## config.mk

```make
export PLATFORM = asap7
export DESIGN_NAME = tero_meas_ctrl
export DESIGN_NICKNAME = d
export VERILOG_FILES = /design/src/rtl/tero_meas_ctrl.sv
export SDC_FILE = /design/constraint.sdc
export NUM_CORES = 1
export LEC_CHECK = 0
export BUFFER_PORTS_ARGS = -buffer_cell BUFx2_ASAP7_75t_R
export CAP_MARGIN = 25
export CORE_UTILIZATION = 50
export CORNER = BC
export DETAILED_ROUTE_END_ITERATION = 8
export GPL_ROUTABILITY_DRIVEN = 1
export PLACE_DENSITY_LB_ADDON = 0.25
export SLEW_MARGIN = 10
export SYNTH_ARGS = -nofsm -noshare
export SYNTH_HDL_FRONTEND = slang
export SYNTH_SLANG_ARGS = --single-unit
```

## constraint.sdc

```tcl
# times in ps, capacitances in fF
create_clock -name clk_i -period 250 [get_ports clk_i]
set_input_delay 12.5 -clock clk_i [delete_from_list [all_inputs] [get_ports clk_i]]
set_output_delay 12.5 -clock clk_i [all_outputs]
set_load 2 [all_outputs]
```

## src/rtl/tero_meas_ctrl.sv

```systemverilog
`default_nettype none
// ============================================================================
// Module   : tero_meas_ctrl
// Purpose  : Scans an array of TERO loops. For each loop it clears the edge
//            counter, lets the loop settle, counts synchronised rising edges
//            of the oscillator over a fixed window and hands the count to a
//            valid/ready consumer before advancing the loop selector.
// Options  : TERO_MEAS_OVF_FLAG_EN - counter saturates instead of wrapping
//            and the result_ovf_o port reports saturation in the window.
// Revision : 1.0 - initial release
// ============================================================================
module tero_meas_ctrl #(
    parameter int NUM_LOOPS     = 32,
    parameter int WINDOW_CYCLES = 1024,
    parameter int SETTLE_CYCLES = 4,
    parameter int CNT_BITS      = 16
) (
    input  logic                         clk_i,
    input  logic                         reset_i,
    input  logic                         start_i,
    input  logic [$clog2(NUM_LOOPS-1):0] tero_sel_i,
    input  logic                         sel_done_i,
    input  logic                         tero_osc_i,
    output logic                         sel_reset_o,
    output logic                         increment_o,
    output logic                         tero_en_o,
    output logic                         result_valid_o,
    input  logic                         result_ready_i,
    output logic [CNT_BITS-1:0]          result_data_o,
    output logic [$clog2(NUM_LOOPS-1):0] result_idx_o,
    output logic                         busy_o,
    output logic                         scan_done_o
`ifdef TERO_MEAS_OVF_FLAG_EN
    ,
    output logic                         result_ovf_o
`endif
);

    localparam int IDX_W = $clog2(NUM_LOOPS-1) + 1;
    localparam int SET_W = $clog2(SETTLE_CYCLES) + 1;
    localparam int WIN_W = $clog2(WINDOW_CYCLES) + 1;
    localparam logic [SET_W-1:0] SETTLE_LAST = SET_W'(SETTLE_CYCLES - 1);
    localparam logic [WIN_W-1:0] WINDOW_LAST = WIN_W'(WINDOW_CYCLES - 1);

    typedef enum logic [2:0] {
        S_IDLE    = 3'd0,
        S_CLEAR   = 3'd1,
        S_ARM     = 3'd2,
        S_MEASURE = 3'd3,
        S_RESULT  = 3'd4,
        S_ADVANCE = 3'd5,
        S_DONE    = 3'd6
    } state_t;

    state_t              state_q, state_d;
    logic [SET_W-1:0]    settle_cnt_q;
    logic [WIN_W-1:0]    win_cnt_q;
    logic [CNT_BITS-1:0] edge_cnt_q;
    logic [IDX_W-1:0]    idx_q;
    logic                sync1_q, sync2_q, prev_q;
    logic                w_rise;
    logic                w_settle_last;
    logic                w_win_last;

    assign w_rise        = sync2_q & ~prev_q;
    assign w_settle_last = (settle_cnt_q == SETTLE_LAST);
    assign w_win_last    = (win_cnt_q == WINDOW_LAST);

    // State register
    always_ff @(posedge clk_i) begin
        if (reset_i) begin
            state_q <= S_IDLE;
        end else begin
            state_q <= state_d;
        end
    end

    // Next-state logic and state-decoded control outputs
    always_comb begin
        state_d        = state_q;
        sel_reset_o    = 1'b0;
        increment_o    = 1'b0;
        tero_en_o      = 1'b0;
        result_valid_o = 1'b0;
        busy_o         = 1'b1;
        scan_done_o    = 1'b0;
        case (state_q)
            S_IDLE: begin
                busy_o = 1'b0;
                if (start_i) state_d = S_CLEAR;
            end
            S_CLEAR: begin
                sel_reset_o = 1'b1;
                state_d     = S_ARM;
            end
            S_ARM: begin
                tero_en_o = 1'b1;
                if (w_settle_last) state_d = S_MEASURE;
            end
            S_MEASURE: begin
                tero_en_o = 1'b1;
                if (w_win_last) state_d = S_RESULT;
            end
            S_RESULT: begin
                result_valid_o = 1'b1;
                if (result_ready_i) state_d = sel_done_i ? S_DONE : S_ADVANCE;
            end
            S_ADVANCE: begin
                increment_o = 1'b1;
                state_d     = S_ARM;
            end
            S_DONE: begin
                busy_o      = 1'b0;
                scan_done_o = 1'b1;
                if (start_i) state_d = S_CLEAR;
            end
            default: begin
                busy_o  = 1'b0;
                state_d = S_IDLE;
            end
        endcase
    end

    // Settle and window timers run only in their own state, so each entry starts at zero
    always_ff @(posedge clk_i) begin
        if (reset_i || state_q != S_ARM) begin
            settle_cnt_q <= '0;
        end else begin
            settle_cnt_q <= settle_cnt_q + SET_W'(1);
        end
        if (reset_i || state_q != S_MEASURE) begin
            win_cnt_q <= '0;
        end else begin
            win_cnt_q <= win_cnt_q + WIN_W'(1);
        end
    end

    // Two-flop synchroniser for the asynchronous oscillator plus previous-sample flop
    always_ff @(posedge clk_i) begin
        if (reset_i) begin
            sync1_q <= 1'b0;
            sync2_q <= 1'b0;
            prev_q  <= 1'b0;
        end else begin
            sync1_q <= tero_osc_i;
            sync2_q <= sync1_q;
            prev_q  <= sync2_q;
        end
    end

`ifdef TERO_MEAS_OVF_FLAG_EN
    localparam logic [CNT_BITS-1:0] CNT_MAX = {CNT_BITS{1'b1}};
    logic ovf_q;

    // Edge counter: cleared while arming, saturates on overflow and remembers it
    always_ff @(posedge clk_i) begin
        if (reset_i || state_q == S_ARM) begin
            edge_cnt_q <= '0;
            ovf_q      <= 1'b0;
        end else if (state_q == S_MEASURE && w_rise) begin
            if (edge_cnt_q == CNT_MAX) begin
                ovf_q <= 1'b1;
            end else begin
                edge_cnt_q <= edge_cnt_q + CNT_BITS'(1);
            end
        end
    end

    assign result_ovf_o = ovf_q & result_valid_o;
`else
    // Edge counter: cleared while arming, wraps modulo 2^CNT_BITS
    always_ff @(posedge clk_i) begin
        if (reset_i || state_q == S_ARM) begin
            edge_cnt_q <= '0;
        end else if (state_q == S_MEASURE && w_rise) begin
            edge_cnt_q <= edge_cnt_q + CNT_BITS'(1);
        end
    end
`endif

    // Capture the selected loop index on the last window cycle so it tags the result
    always_ff @(posedge clk_i) begin
        if (reset_i) begin
            idx_q <= '0;
        end else if (state_q == S_MEASURE && w_win_last) begin
            idx_q <= tero_sel_i;
        end
    end

    assign result_data_o = edge_cnt_q;
    assign result_idx_o  = idx_q;

endmodule
`default_nettype wire

```

## asap7_excerpts/config.mk

```make
# Some lines of asap7/config.mk
# The design's config.mk overrides what is set with ?=.
export DONT_USE_CELLS          = *x1p*_ASAP7* *xp*_ASAP7*
export DONT_USE_CELLS          += SDF* ICG*
export IO_PLACER_H             ?= M4
export IO_PLACER_V             ?= M5
export MIN_ROUTING_LAYER       ?= M2
export MIN_CLK_ROUTING_LAYER   ?= M4
export MAX_ROUTING_LAYER       ?= M7
```

## asap7_excerpts/tech.lef

```lef
# Some lines of asap7/lef/asap7_tech_1x_201209.lef
LAYER M1
  TYPE ROUTING ;
  DIRECTION VERTICAL ;
  PITCH 0.036 ;
  WIDTH 0.018 ;
END M1
LAYER M2
  TYPE ROUTING ;
  DIRECTION HORIZONTAL ;
  WIDTH 0.018 ;
  PITCH 0.045 0.036 ;
END M2
LAYER M3
  TYPE ROUTING ;
  DIRECTION VERTICAL ;
  PITCH 0.036 ;
  WIDTH 0.018 ;
END M3
LAYER M4
  TYPE ROUTING ;
  DIRECTION HORIZONTAL ;
  PITCH 0.048 ;
  WIDTH 0.024 ;
END M4
LAYER M5
  TYPE ROUTING ;
  DIRECTION VERTICAL ;
  PITCH 0.048 ;
  WIDTH 0.024 ;
END M5
LAYER M6
  TYPE ROUTING ;
  DIRECTION HORIZONTAL ;
  PITCH 0.064 ;
  WIDTH 0.032 ;
END M6
LAYER M7
  TYPE ROUTING ;
  DIRECTION VERTICAL ;
  PITCH 0.064 ;
  WIDTH 0.032 ;
  TYPE ROUTING ;
  DIRECTION VERTICAL ;
END M7
# Some lines of asap7/lef/asap7sc7p5t_28_R_1x_220121a.lef
SITE asap7sc7p5t
  CLASS CORE ;
  SIZE 0.054 BY 0.270 ;
END asap7sc7p5t
```

## asap7_excerpts/setRC.tcl

```tcl
# Some lines of asap7/setRC.tcl
# kohm/um and fF/um, for estimates until the routed wires are extracted.
set_layer_rc -layer M2 -resistance 4.62311E-02 -capacitance 1.84542E-01
set_layer_rc -layer M3 -resistance 3.63251E-02 -capacitance 1.53955E-01
set_layer_rc -layer M4 -resistance 2.03083E-02 -capacitance 1.89434E-01
set_layer_rc -layer M5 -resistance 1.93005E-02 -capacitance 1.71593E-01
set_layer_rc -layer M6 -resistance 1.18619E-02 -capacitance 1.76146E-01
set_layer_rc -layer M7 -resistance 1.25311E-02 -capacitance 1.47030E-01
set_wire_rc -signal -resistance 3.23151E-02 -capacitance 1.73323E-01
set_wire_rc -clock -resistance 5.13971E-02 -capacitance 1.44549E-01
```

## asap7_excerpts/cells.lib

```liberty
/* An excerpt, not the whole library; the values are those that the flow read. It holds, for a
   selection of cell families, the type with the most total area after synthesis (run 1). Some cells
   of the worst setup path after synthesis (run 1) are included. Delay tables are given for some
   arcs of that path, cut to the rows and columns near its slews and loads. Where several tables fit
   an arc's edges, the slowest sets its delay; tables that set no delay on this path are left out.
   Units and nominal conditions, the same in each file, are given once. Other cells, attributes and
   tables are omitted. */
/* asap7/lib/NLDM/asap7sc7p5t_INVBUF_RVT_FF_nldm_220122.lib.gz */
library (asap7sc7p5t_INVBUF_RVT_FF_nldm_211120) {
  delay_model : table_lookup;
  capacitive_load_unit (1,ff);
  leakage_power_unit : "1pW";
  time_unit : "1ps";
  voltage_unit : "1V";
  input_threshold_pct_fall : 50;
  input_threshold_pct_rise : 50;
  nom_temperature : 0;
  nom_voltage : 0.77;
  output_threshold_pct_fall : 50;
  output_threshold_pct_rise : 50;
  slew_lower_threshold_pct_fall : 10;
  slew_lower_threshold_pct_rise : 10;
  slew_upper_threshold_pct_fall : 90;
  slew_upper_threshold_pct_rise : 90;
  operating_conditions (PVT_0P77V_0C) {
    process : 1;
    temperature : 0;
    voltage : 0.77;
  }
  lu_table_template (delay_template_7x7_x1) {
    variable_1 : input_net_transition;
    variable_2 : total_output_net_capacitance;
  }
  cell (BUFx12f_ASAP7_75t_R) {
    area : 0.26244;
    pin (Y) {
      direction : output;
      function : "A";
      timing () {
        related_pin : "A";
        timing_sense : positive_unate;
        timing_type : combinational;
        cell_fall (delay_template_7x7_x1) {
          index_1 ("5, 10, 20, 40");
          index_2 ("5.76, 11.52");
          values ( \
            "12.252, 13.9989", \
            "13.8548, 15.603", \
            "16.8647, 18.6264", \
            "21.2243, 23.0763" \
          );
        }
      }
    }
    pin (A) {
      direction : input;
      capacitance : 2.60175;
    }
  }
  cell (BUFx6f_ASAP7_75t_R) {
    area : 0.1458;
    pin (Y) {
      direction : output;
      function : "A";
      timing () {
        related_pin : "A";
        timing_sense : positive_unate;
        timing_type : combinational;
        cell_fall (delay_template_7x7_x1) {
          index_1 ("10, 20, 40");
          index_2 ("5.76, 11.52");
          values ( \
            "14.9841, 17.745", \
            "18.0847, 20.795", \
            "22.59, 25.426" \
          );
        }
      }
    }
    pin (A) {
      direction : input;
      capacitance : 1.33316;
    }
  }
}
/* asap7/lib/NLDM/asap7sc7p5t_OA_RVT_FF_nldm_211120.lib.gz */
library (asap7sc7p5t_OA_RVT_FF_nldm_211120) {
  lu_table_template (delay_template_7x7_x1) {
    variable_1 : input_net_transition;
    variable_2 : total_output_net_capacitance;
  }
  cell (OA211x2_ASAP7_75t_R) {
    area : 0.11664;
    pin (Y) {
      direction : output;
      function : "(A1 * B * C) + (A2 * B * C)";
      timing () {
        related_pin : "B";
        timing_sense : positive_unate;
        timing_type : combinational;
        when : "(A1 * !A2 * C)";
        cell_rise (delay_template_7x7_x1) {
          index_1 ("10, 20, 40");
          index_2 ("1.44, 2.88");
          values ( \
            "21.0047, 23.8775", \
            "23.1398, 26.0131", \
            "26.4805, 29.3783" \
          );
        }
      }
    }
    pin (A1) {
      direction : input;
      capacitance : 0.541166;
    }
    pin (A2) {
      direction : input;
      capacitance : 0.570419;
    }
    pin (B) {
      direction : input;
      capacitance : 0.437017;
    }
    pin (C) {
      direction : input;
      capacitance : 0.447261;
    }
  }
}
/* asap7/lib/NLDM/asap7sc7p5t_SIMPLE_RVT_FF_nldm_211120.lib.gz */
library (asap7sc7p5t_SIMPLE_RVT_FF_nldm_250407) {
  lu_table_template (delay_template_7x7) {
    variable_1 : input_net_transition;
    variable_2 : total_output_net_capacitance;
  }
  cell (AND3x1_ASAP7_75t_R) {
    area : 0.08748;
    cell_leakage_power : 64.4823;
    leakage_power () {
      value : 64.4823;
    }
    pin (Y) {
      direction : output;
      function : "(A * B * C)";
    }
    pin (A) {
      direction : input;
      capacitance : 0.653322;
    }
    pin (B) {
      direction : input;
      capacitance : 0.612447;
    }
    pin (C) {
      direction : input;
      capacitance : 0.645417;
    }
  }
  cell (NAND2x1_ASAP7_75t_R) {
    area : 0.08748;
    cell_leakage_power : 73.0228;
    leakage_power () {
      value : 73.0228;
    }
    pin (Y) {
      direction : output;
      function : "(!A) + (!B)";
      timing () {
        related_pin : "B";
        timing_sense : negative_unate;
        timing_type : combinational;
        cell_rise (delay_template_7x7) {
          index_1 ("5, 10, 20");
          index_2 ("0.72, 1.44, 2.88");
          values ( \
            "6.22961, 8.31209, 12.2772", \
            "7.80387, 9.91639, 13.8902", \
            "10.0462, 12.84, 17.2648" \
          );
        }
      }
    }
    pin (A) {
      direction : input;
      capacitance : 1.07898;
    }
    pin (B) {
      direction : input;
      capacitance : 1.08055;
    }
  }
  cell (OR2x6_ASAP7_75t_R) {
    area : 0.17496;
    pin (Y) {
      direction : output;
      function : "(A) + (B)";
      timing () {
        related_pin : "B";
        timing_sense : positive_unate;
        timing_type : combinational;
        cell_fall (delay_template_7x7) {
          index_1 ("10, 20, 40");
          index_2 ("2.88, 5.76, 11.52, 23.04");
          values ( \
            "19.5842, 21.6025, 24.8864, 30.3842", \
            "21.9088, 23.9224, 27.1993, 32.7001", \
            "25.7401, 27.8116, 31.1491, 36.7153" \
          );
        }
      }
    }
    pin (A) {
      direction : input;
      capacitance : 1.11296;
    }
    pin (B) {
      direction : input;
      capacitance : 1.10821;
    }
  }
  cell (OR4x1_ASAP7_75t_R) {
    area : 0.10206;
    pin (Y) {
      direction : output;
      function : "(A) + (B) + (C) + (D)";
      timing () {
        related_pin : "A";
        timing_sense : positive_unate;
        timing_type : combinational;
        cell_fall (delay_template_7x7) {
          index_1 ("20, 40");
          index_2 ("0.72, 1.44");
          values ( \
            "25.4538, 28.3186", \
            "30.3312, 33.297" \
          );
        }
      }
    }
    pin (A) {
      direction : input;
      capacitance : 0.65693;
    }
    pin (B) {
      direction : input;
      capacitance : 0.613645;
    }
    pin (C) {
      direction : input;
      capacitance : 0.612334;
    }
    pin (D) {
      direction : input;
      capacitance : 0.630443;
    }
  }
}
/* asap7/lib/NLDM/asap7sc7p5t_SEQ_RVT_FF_nldm_220123.lib */
library (asap7sc7p5t_SEQ_RVT_FF_nldm_220123) {
  lu_table_template (delay_template_7x7) {
    variable_1 : input_net_transition;
    variable_2 : total_output_net_capacitance;
  }
  cell (DFFHQNx1_ASAP7_75t_R) {
    area : 0.2916;
    leakage_power () {
      value : 150.698;
    }
    pin (QN) {
      direction : output;
      function : "IQN";
      timing () {
        related_pin : "CLK";
        timing_sense : non_unate;
        timing_type : rising_edge;
        cell_fall (delay_template_7x7) {
          index_1 ("5, 10, 20");
          index_2 ("2.88, 5.76");
          values ( \
            "41.5655, 50.4255", \
            "43.095, 51.954", \
            "45.8049, 54.6668" \
          );
        }
      }
    }
    pin (CLK) {
      direction : input;
      capacitance : 0.52201;
    }
    pin (D) {
      direction : input;
      capacitance : 0.62135;
    }
    ff (IQN,IQNN) {
      clocked_on : "CLK";
      next_state : "!D";
    }
  }
}
```

**The excerpt's cells in the synthesized netlist (run 1)**

Cells by type:

| library cell | number | total area (µm²) |
|---|---|---|
| DFFHQNx1 | 42 | 12.247 |
| AND3x1 | 22 | 1.925 |
| NAND2x1 | 21 | 1.837 |
| OA211x2 | 13 | 1.516 |
| OR4x1 | 6 | 0.612 |
| BUFx12f | 1 | 0.262 |
| OR2x6 | 1 | 0.175 |
| BUFx6f | 1 | 0.146 |
| other types (18) | 114 | 10.046 |
| total | 221 | 28.766 |

**Cell delays on the worst setup path before layout (run 1)**

No wires, ideal clock.

- Path kind: register to register
- Clock arrival at the launching flip-flop: 0.0 ps

Arcs:

| library cell | arc | edge in and out | input transition (ps) | load capacitance (fF) | arc delay (ps) |
|---|---|---|---|---|---|
| DFFHQNx1 | CLK to QN | rise to fall | 0.0 | 4.08 | 43.7 |
| OR4x1 | A to Y | fall to fall | 30.4 | 1.33 | 30.5 |
| BUFx6f | A to Y | fall to fall | 13.4 | 5.85 | 16.1 |
| OR5x1 | D to Y | fall to fall | 8.5 | 2.38 | 38.2 |
| OR2x6 | B to Y | fall to fall | 20.1 | 5.84 | 24.0 |
| BUFx12f | A to Y | fall to fall | 10.8 | 7.75 | 14.7 |
| NAND2x1 | B to Y | fall to rise | 7.5 | 0.44 | 6.2 |
| OA211x2 | B to Y | rise to rise | 11.0 | 0.62 | 19.6 |

- Arrival: 192.9 ps
- Required time: 234.8 ps
- Path slack: 41.9 ps

==> results of run 1 <==
[cells in the mapped netlist]
library cell,number
AND2x2,11
AND3x1,22
AO21x1,5
AO222x2,1
AO31x2,1
AOI211x1,2
AOI21x1,1
BUFx12f,1
BUFx2,8
BUFx3,2
BUFx6f,1
DFFHQNx1,42
INVx1,32
NAND2x1,21
NOR2x1,12
NOR3x1,1
OA211x2,13
OAI21x1,8
OR2x2,5
OR2x6,1
OR3x1,10
OR3x4,1
OR4x1,6
OR5x1,5
XNOR2x2,7
XOR2x2,2
[final timing paths]
path / start / slack, ps / cells past startpoint / endpoint
min: tero_sel_i[3] / 2 / 3 / result_idx_o[3]
max reg2reg: state_q[1] / 28 / 5 / result_data_o[14]
min reg2reg: sync1_q / 35 / 1 / sync2_q
max: state_q[1] / 28 / 5 / result_data_o[14]
[what timing repair did]
item | CTS | global route
hold buffers | 11 | 5
gates resized for setup | 0 | 0
hold endpoints to repair | 11 | 5
[stage by stage]
step / instances / hold slack, ps / worst slack [ps]
6_report: 330 / 2.10 / 28.1
5_1_grt: 330 / 0.149 / 21.0
2_1_floorplan: 221 / 14.7 / 41.9
3_5_place_dp: 306 / 26.4 / 35.4
3_3_place_gp: 306 / 26.3 / 35.8
4_1_cts: 325 / 0.0380 / 29.6
[area by class of cell]
type	count	area, um^2
Clock buffer	7	0.875
Clock inverter	1	0.0729
Fill cell	302	20.2
Inverter	32	1.40
Multi-Input combinational cell	135	14.0
Sequential cell	42	12.2
Tap cell	54	1.57
Timing Repair Buffer	59	4.36
[layer usage]
metal / GRT usage / vias up
M5: 0.0272 / 0
M6: 0 / 0
M1: - / 837
M4: 0.0392 / 22
M2: 0.140 / 996
M7: 0 / -
M3: 0.119 / 85
[state kept, by name, indices dropped and copies added (netlist names)]
name,cells
win_cnt_q,11
result_idx_o,6
settle_cnt_q,3
sync1_q,1
result_data_o,16
sync2_q,1
state_q,3
prev_q,1
[cells in the final DEF, fill, tap and decap left out, drive strengths merged]
cell     n
OA211   13
DFFHQN  42
NAND2   21
AO21     5
OR5      5
AND3    22
AOI21    1
AOI211   2
XNOR2    7
AO222    1
AND2    11
BUF     66
OR3     11
OAI21    8
NOR3     1
XOR2     2
NOR2    12
OR4      6
AO31     1
INV     33
OR2      6
[power by group through the flow]
stage	logic [mW]	clock network [mW]	registers, mW
2_1_floorplan	0.102	0	0.280
3_3_place_gp	0.124	0	0.281
3_5_place_dp	0.125	0	0.281
4_1_cts	0.129	0.176	0.271
5_1_grt	0.136	0.183	0.271
6_report	0.130	0.175	0.270
[cell families after synthesis]
logic type / count (synthesis) / share of synthesized area
AND/OR/NAND/NOR: 95 / 0.304
buffers and inverters: 44 / 0.0892
AO/OA/AOI/OAI: 31 / 0.131
flip-flops: 42 / 0.426
XOR/XNOR: 9 / 0.0502
[tightest hold or removal path, delay by kind of cell]
kind	cells	cell delay [ps]
AOI/OAI and AO/OA	1	21
buffers and inverters	2	22
==> flow_metrics.env, run 1 <==
export IMPL_max_slew_margin_rel=0.811
export IMPL_wl_m2_um=186
export IMPL_maxClockFrequency_ghz=4.51
export IMPL_placed_cell_area_um2=32.4
export IMPL_power_uw=575
export IMPL_core_area_um2=54.7
export IMPL_worst_path_buf_inv=0
export IMPL_initial_core_util=0.526
export IMPL_ys_seq_area_frac=0.426
export IMPL_die_x_um=9.59
export IMPL_die_area_um2=91.9
export IMPL_maxSlewViolCount=0
export IMPL_top_layer="M5"
export IMPL_finalWirelength_um=456
export IMPL_die_h_um=9.59
export IMPL_p_per_area_nw_per_um2=16700
export IMPL_dr_pass1_iters=2
export IMPL_internal_power_uw=410
export IMPL_cts_root_buffer="BUFx2"
export IMPL_synth_area_leaders="DFFHQNx1 43%, AND3x1 6.7%, NAND2x1 6.4%"
export IMPL_fin_skew_ps=4.64
export IMPL_cts_tree="done"
export IMPL_cp_end_kind="flop"
export IMPL_crit_family="simple AND/OR/NAND/NOR gates"
export IMPL_num_rows=27
export IMPL_nets=287
export IMPL_slowest_delay_ps=50
export IMPL_critPathRequiredTime_ps=279
export IMPL_synth_warnings=1
export IMPL_first_iter_violations=48
export IMPL_grtUsageTotal=0.0660
export IMPL_arrival_ps=251
export IMPL_grt_max_degree=14
export IMPL_cts_setup_buffers=0
export IMPL_grt_pass1_wl_um=769
export IMPL_path_cells="OR2x2 > OR5x1 > OR3x1 > OR5x1 > AOI211x1"
export IMPL_avgSynthCellArea_um2=0.130
export IMPL_crit_type="reg2reg"
export IMPL_layout_min_cycle_time_ps=222
export IMPL_hold_violations=0
export IMPL_clock_sinks=42
export IMPL_dp_final_hpwl_um=339
export IMPL_pin_count=40
export IMPL_fin_area_um2=34.5
export IMPL_gr_total_overflow=0
export IMPL_p_comb_frac=0.226
export IMPL_min_path_type="in2reg"
export IMPL_remaining_drc_errors=0
export IMPL_synth_top_area_share=0.426
export IMPL_antenna_left=0
export IMPL_setup_violations_final=0
export IMPL_cts_buffer_depth=2
export IMPL_globalplace_congestion=0.515
export IMPL_htree_levels=2
export IMPL_post_route_period_util=0.888
export IMPL_yosysTopAreaCell="DFFHQNx1"
export IMPL_clk_pin_slew_ps=30
export IMPL_drive_gt1_frac=0.395
export IMPL_cts_inserted_buffers=5
export IMPL_ys_ff_latch=42
export IMPL_final_core_util=0.630
export IMPL_power_share_sequential=0.470
export IMPL_wl_per_cell_um=1.38
export IMPL_synth_area_um2=28.8
export IMPL_vias=1940
export IMPL_worstSkewPairLatency_ps=41
export IMPL_crit_path_frequent_cell="OR5x1"
export IMPL_p_leak_nw=21.4
export IMPL_dr_wl_m3_um=204
export IMPL_setup_tns_ps=0
export IMPL_irDropWorstVdd_mv=4.10
export IMPL_diodes=0
export IMPL_worstSetupStartpointType="flop"
export IMPL_synth_fp_nets=233
export IMPL_outcome="finished clean"
export IMPL_area_delta_synth_final_pct=19.9
export IMPL_yosysUniqueCellTypes=26
export IMPL_slowest_stage="OR5x1"
export IMPL_p_switching_uw=165
export IMPL_port_buffers=39
export IMPL_rsz0062_at_grt="no"
export IMPL_drv_cap=0
export IMPL_clkPwrFrac=0.304
export IMPL_netlist_instances=221
export IMPL_viasPerCell=5.88
export IMPL_tightest_slew_ps=60.4
export IMPL_grt_pass1_vias=1853
export IMPL_wl_m4_um=47
export IMPL_crit_path_max_fanout=10
export IMPL_p_sw_frac=0.287
Power figures use the tool's default switching activity.
==> run 2, diff against run 1 <==
- CORE_UTILIZATION: 50 -> 55
==> flow_metrics.env, run 2 (same netlist as run 1, synthesis figures left out) <==
export IMPL_outcome="finished clean"
export IMPL_crit_path_frequent_cell="OR5x1"
export IMPL_finalWirelength_um=459
export IMPL_layout_min_cycle_time_ps=220
export IMPL_grt_busiest_layer="M2"
export IMPL_drive_gt1_frac=0.386
export IMPL_power_uw=522
export IMPL_n_fill_cell=287
export IMPL_slowest_stage="OR5x1"
export IMPL_pin_count=40
export IMPL_core_area_um2=50.4
export IMPL_cts_root_buffer="BUFx2"
export IMPL_p_per_area_nw_per_um2=15500
export IMPL_die_area_um2=85.2
export IMPL_tightest_slew_ps=57.3
export IMPL_path_cells="INVx1 > OR5x1 > OR3x1 > OR5x1 > AOI211x1"
export IMPL_final_common_cell="BUFx2"
export IMPL_crit_type="reg2reg"
export IMPL_gr_total_overflow=0
export IMPL_viasPerCell=6.09
export IMPL_globalplace_congestion=0.512
export IMPL_layoutNonFillerInstCount=324
export IMPL_hold_buffers=11
export IMPL_initial_core_util=0.571
export IMPL_cts_setup_buffers=0
export IMPL_nets=283
export IMPL_worst_path_buf_inv=1
export IMPL_fin_skew_ps=3.50
export IMPL_irDropWorstVdd_mv=3.86
export IMPL_clk_pin_slew_ps=27
export IMPL_largest_reg_flops=16
export IMPL_htree_levels=2
export IMPL_p_sw_frac=0.309
export IMPL_slowest_delay_ps=53
export IMPL_hold_violations=0
export IMPL_m4_usage=0.0371
export IMPL_power_share_sequential=0.518
export IMPL_maxSlewViolCount=0
export IMPL_min_path_type="in2reg"
export IMPL_critPathRequiredTime_ps=279
export IMPL_wl_per_cell_um=1.42
export IMPL_setup_violations_final=0
export IMPL_dr_pass1_iters=3
export IMPL_p_comb_frac=0.247
export IMPL_crit_family="simple AND/OR/NAND/NOR gates"
export IMPL_p_leak_nw=20.8
export IMPL_worstSetupStartpointType="flop"
export IMPL_cts_inserted_buffers=5
export IMPL_die_x_um=9.23
export IMPL_dp_final_hpwl_um=339
export IMPL_vias=1972
export IMPL_area_delta_synth_final_pct=17.4
export IMPL_final_cell_mix="58 x BUFx2, 42 x DFFHQNx1, 32 x INVx1"
export IMPL_grt_max_degree=14
export IMPL_grt_util_m3=0.132
export IMPL_post_cts_resized=0
export IMPL_clkPwrFrac=0.235
export IMPL_grt_use_m2=0.146
export IMPL_dp_cells=304
export IMPL_setup_tns_ps=0
export IMPL_remaining_drc_errors=0
export IMPL_grtUsageTotal=0.0699
export IMPL_drv_cap=0
export IMPL_worstSkewPairLatency_ps=40
export IMPL_arrival_ps=249
export IMPL_port_buffers=39
export IMPL_maxClockFrequency_ghz=4.54
export IMPL_antenna_left=0
export IMPL_internal_power_uw=361
export IMPL_max_slew_margin_rel=0.821
export IMPL_die_h_um=9.23
export IMPL_diodes=0
export IMPL_cts_buffer_depth=2
export IMPL_post_route_period_util=0.881
export IMPL_crit_path_max_fanout=10
export IMPL_cts_tree="done"
export IMPL_grt_pass1_wl_um=777
export IMPL_first_iter_violations=37
export IMPL_grt_pass1_vias=1894
export IMPL_p_switching_uw=161
export IMPL_cp_end_kind="flop"
export IMPL_clock_sinks=42
export IMPL_rsz0062_at_grt="no"
export IMPL_num_rows=26
==> run 2: changes by cell type in the layout (fill, tap and decap cells not counted) <==
cell,previous run,this run
BUFx2,61,58
BUFx24,1,0
==> run 2: worst paths after layout <==
| path | start | end | slack (ps) | cells past startpoint |
|---|---|---|---|---|
| setup / recovery | state_q[2] | result_data_o[14] | 30 | 5 |
| hold / removal | result_ready_i | state_q[0] | 2 | 4 |
| setup reg to reg | state_q[2] | result_data_o[14] | 30 | 5 |
| hold reg to reg | sync1_q | sync2_q | 31 | 1 |
==> run 2: power by group through the flow <==
stage	logic (mW)	registers, mW	clock network [mW]
after floorplan	0.102	0.280	0
after global placement	0.124	0.281	0
after detailed placement	0.124	0.281	0
after CTS	0.129	0.271	0.123
after global routing	0.134	0.271	0.130
final	0.129	0.271	0.123
==> run 2: per-layer routing <==
layer / wire length [um] / vias up
M7: 0 / -
M6: 0 / 0
M5: 16 / 0
M4: 45 / 21
M3: 213 / 88
M2: 183 / 1034
M1: - / 829
==> run 2: area by class of cell <==
| class | instances | area [um^2] | area share |
|---|---|---|---|
| multi-input cells | 135 | 14.0 | 0.413 |
| inverters | 32 | 1.40 | 0.0415 |
| flip-flops and latches | 42 | 12.2 | 0.363 |
| repair buffers | 55 | 4.07 | 0.120 |
| clock buffers | 7 | 0.510 | 0.0151 |
| clock inverters | 1 | 0.0729 | 0.00216 |
| well taps | 52 | 1.52 | 0.0449 |
==> run 2: per-stage QoR <==
stage	hold slack [ps]	worst slack, ps	utilization	area (um^2)
after floorplan	14.7	41.9	-	28.8
after global placement	27.1	35.9	0.641	32.3
after detailed placement	26.9	34.1	0.641	32.3
after CTS	1.11	30.2	0.668	33.7
after global routing	0.243	25.7	0.670	33.8
final	1.93	29.7	0.670	33.8
==> run 2: worst register-to-register path: stages (launching register included) <==
cell and delay (ps):
DFFHQNx1 42, INVx1 15, OR5x1 53, OR3x1 49, OR5x1 39, AOI211x1 11
==> run 3, diff against run 2 <==
- CORE_UTILIZATION: 55 -> 50
- clock period: 250 -> 180 ps (I/O delays scaled with it)
==> flow_metrics.env, run 3 (same netlist as run 1, synthesis figures left out) <==
export IMPL_outcome="finished with violations"
export IMPL_violations="setup timing"
export IMPL_largest_reg_flops=16
export IMPL_min_path_type="in2reg"
export IMPL_fin_skew_ps=3.57
export IMPL_crit_type="reg2reg"
export IMPL_first_iter_violations=80
export IMPL_setup_violations_final=9
export IMPL_grt_pass1_vias=2116
export IMPL_drv_cap=0
export IMPL_grt_max_degree=14
export IMPL_layoutNonFillerInstCount=370
export IMPL_worstSkewPairLatency_ps=40
export IMPL_dp_final_hpwl_um=365
export IMPL_dp_cells=334
export IMPL_dr_pass1_iters=2
export IMPL_critPathRequiredTime_ps=213
export IMPL_area_delta_synth_final_pct=33.8
export IMPL_grt_pass1_wl_um=857
export IMPL_layout_min_cycle_time_ps=184
export IMPL_p_per_area_nw_per_um2=22300
export IMPL_grtUsageTotal=0.0731
export IMPL_die_area_um2=91.9
export IMPL_pin_count=40
export IMPL_maxClockFrequency_ghz=5.44
export IMPL_setup_tns_ps=-19.6
export IMPL_clk_pin_slew_ps=30
export IMPL_die_x_um=9.59
export IMPL_diodes=0
export IMPL_final_cell_mix="63 x BUFx2, 42 x DFFHQNx1, 38 x BUFx3"
export IMPL_n_fill_cell=267
export IMPL_post_route_period_util=1.02
export IMPL_nets=327
export IMPL_finalWirelength_um=519
export IMPL_crit_path_max_fanout=13
export IMPL_final_common_cell="BUFx2"
export IMPL_placed_cell_area_um2=34.9
export IMPL_initial_core_util=0.526
export IMPL_irDropWorstVdd_mv=5.72
export IMPL_num_rows=27
export IMPL_cp_end_kind="flop"
export IMPL_cts_tree="done"
export IMPL_tightest_slew_ps=55.6
export IMPL_antenna_left=0
export IMPL_max_slew_margin_rel=0.826
export IMPL_cts_root_buffer="BUFx2"
export IMPL_viasPerCell=5.94
export IMPL_gr_total_overflow=0
export IMPL_power_uw=857
export IMPL_worstSetupStartpointType="flop"
export IMPL_p_leak_nw=27.6
export IMPL_clock_sinks=42
export IMPL_vias=2197
export IMPL_globalplace_congestion=0.514
export IMPL_hold_violations=0
export IMPL_rsz0062_at_grt="yes"
export IMPL_wl_per_cell_um=1.40
export IMPL_drive_gt1_frac=0.487
export IMPL_fin_area_um2=38.5
export IMPL_maxSlewViolCount=0
export IMPL_remaining_drc_errors=0
export IMPL_final_core_util=0.703
export IMPL_htree_levels=2
export IMPL_die_h_um=9.59
export IMPL_cts_buffer_depth=2
export IMPL_arrival_ps=217
export IMPL_port_buffers=39
export IMPL_fin_ws_ps=-3.73
export IMPL_core_area_um2=54.7
export IMPL_cts_inserted_buffers=5
-- run 3: metal layers --
metal	vias to the layer above	track usage	routed length, um
M5	0	0.0253	17
M2	1149	0.150	199
M6	0	0	0
M3	113	0.143	246
M1	916	-	-
M4	19	0.0406	56
M7	-	0	0
-- run 3: path summary, 6_finish.rpt --
| check | depth (start not counted) | startpoint | end | slack (ps) |
|---|---|---|---|---|
| max | 5 | win_cnt_q[1] | result_idx_o[5] | -4 |
| min | 4 | sel_done_i | state_q[0] | 4 |
| max reg2reg | 5 | win_cnt_q[1] | result_idx_o[5] | -4 |
| min reg2reg | 1 | sync1_q | sync2_q | 36 |
-- run 3: power by group --
group | switching [mW] | total (mW) | internal [mW] | leakage [nW]
combinational | 0.106 | 0.199 | 0.0929 | 19.7
clock | 0.121 | 0.283 | 0.163 | 0.989
sequential | 0.00626 | 0.375 | 0.368 | 6.91
-- run 3: area by class of cell --
class	instances	area, um^2	area share
inverter	32	1.43	0.0371
tap	54	1.57	0.0409
sequential	42	12.2	0.318
multi-input combinational	135	14.1	0.367
timing repair buffer	99	7.96	0.207
clock buffer	8	1.15	0.0299
-- run 3: per-stage QoR --
step | setup WS (ps) | hold slack [ps]
3_3_place_gp | -7.31 | 22.8
6_report | -3.73 | 3.69
5_1_grt | -8.21 | 3.45
4_1_cts | -5.72 | 0.511
2_1_floorplan | -27.6 | 11.2
3_5_place_dp | -9.81 | 22.9
-- run 3: timing repair --
item / 4_1_cts / 5_1_grt
endpoints found under the hold margin: 11 / 1
setup buffers: 7 / 2
resized for setup: 2 / 2
hold buffers: 18 / 1
endpoints found under the setup margin: 15 / 15
pin swaps: 8 / 7
-- run 3: critical path: stages, from the launching register on --
cell and delay (ps):
DFFHQNx1 42, OR4x1 38, OR5x1 36, OR2x6 26, NAND2x1 10, OA211x2 20
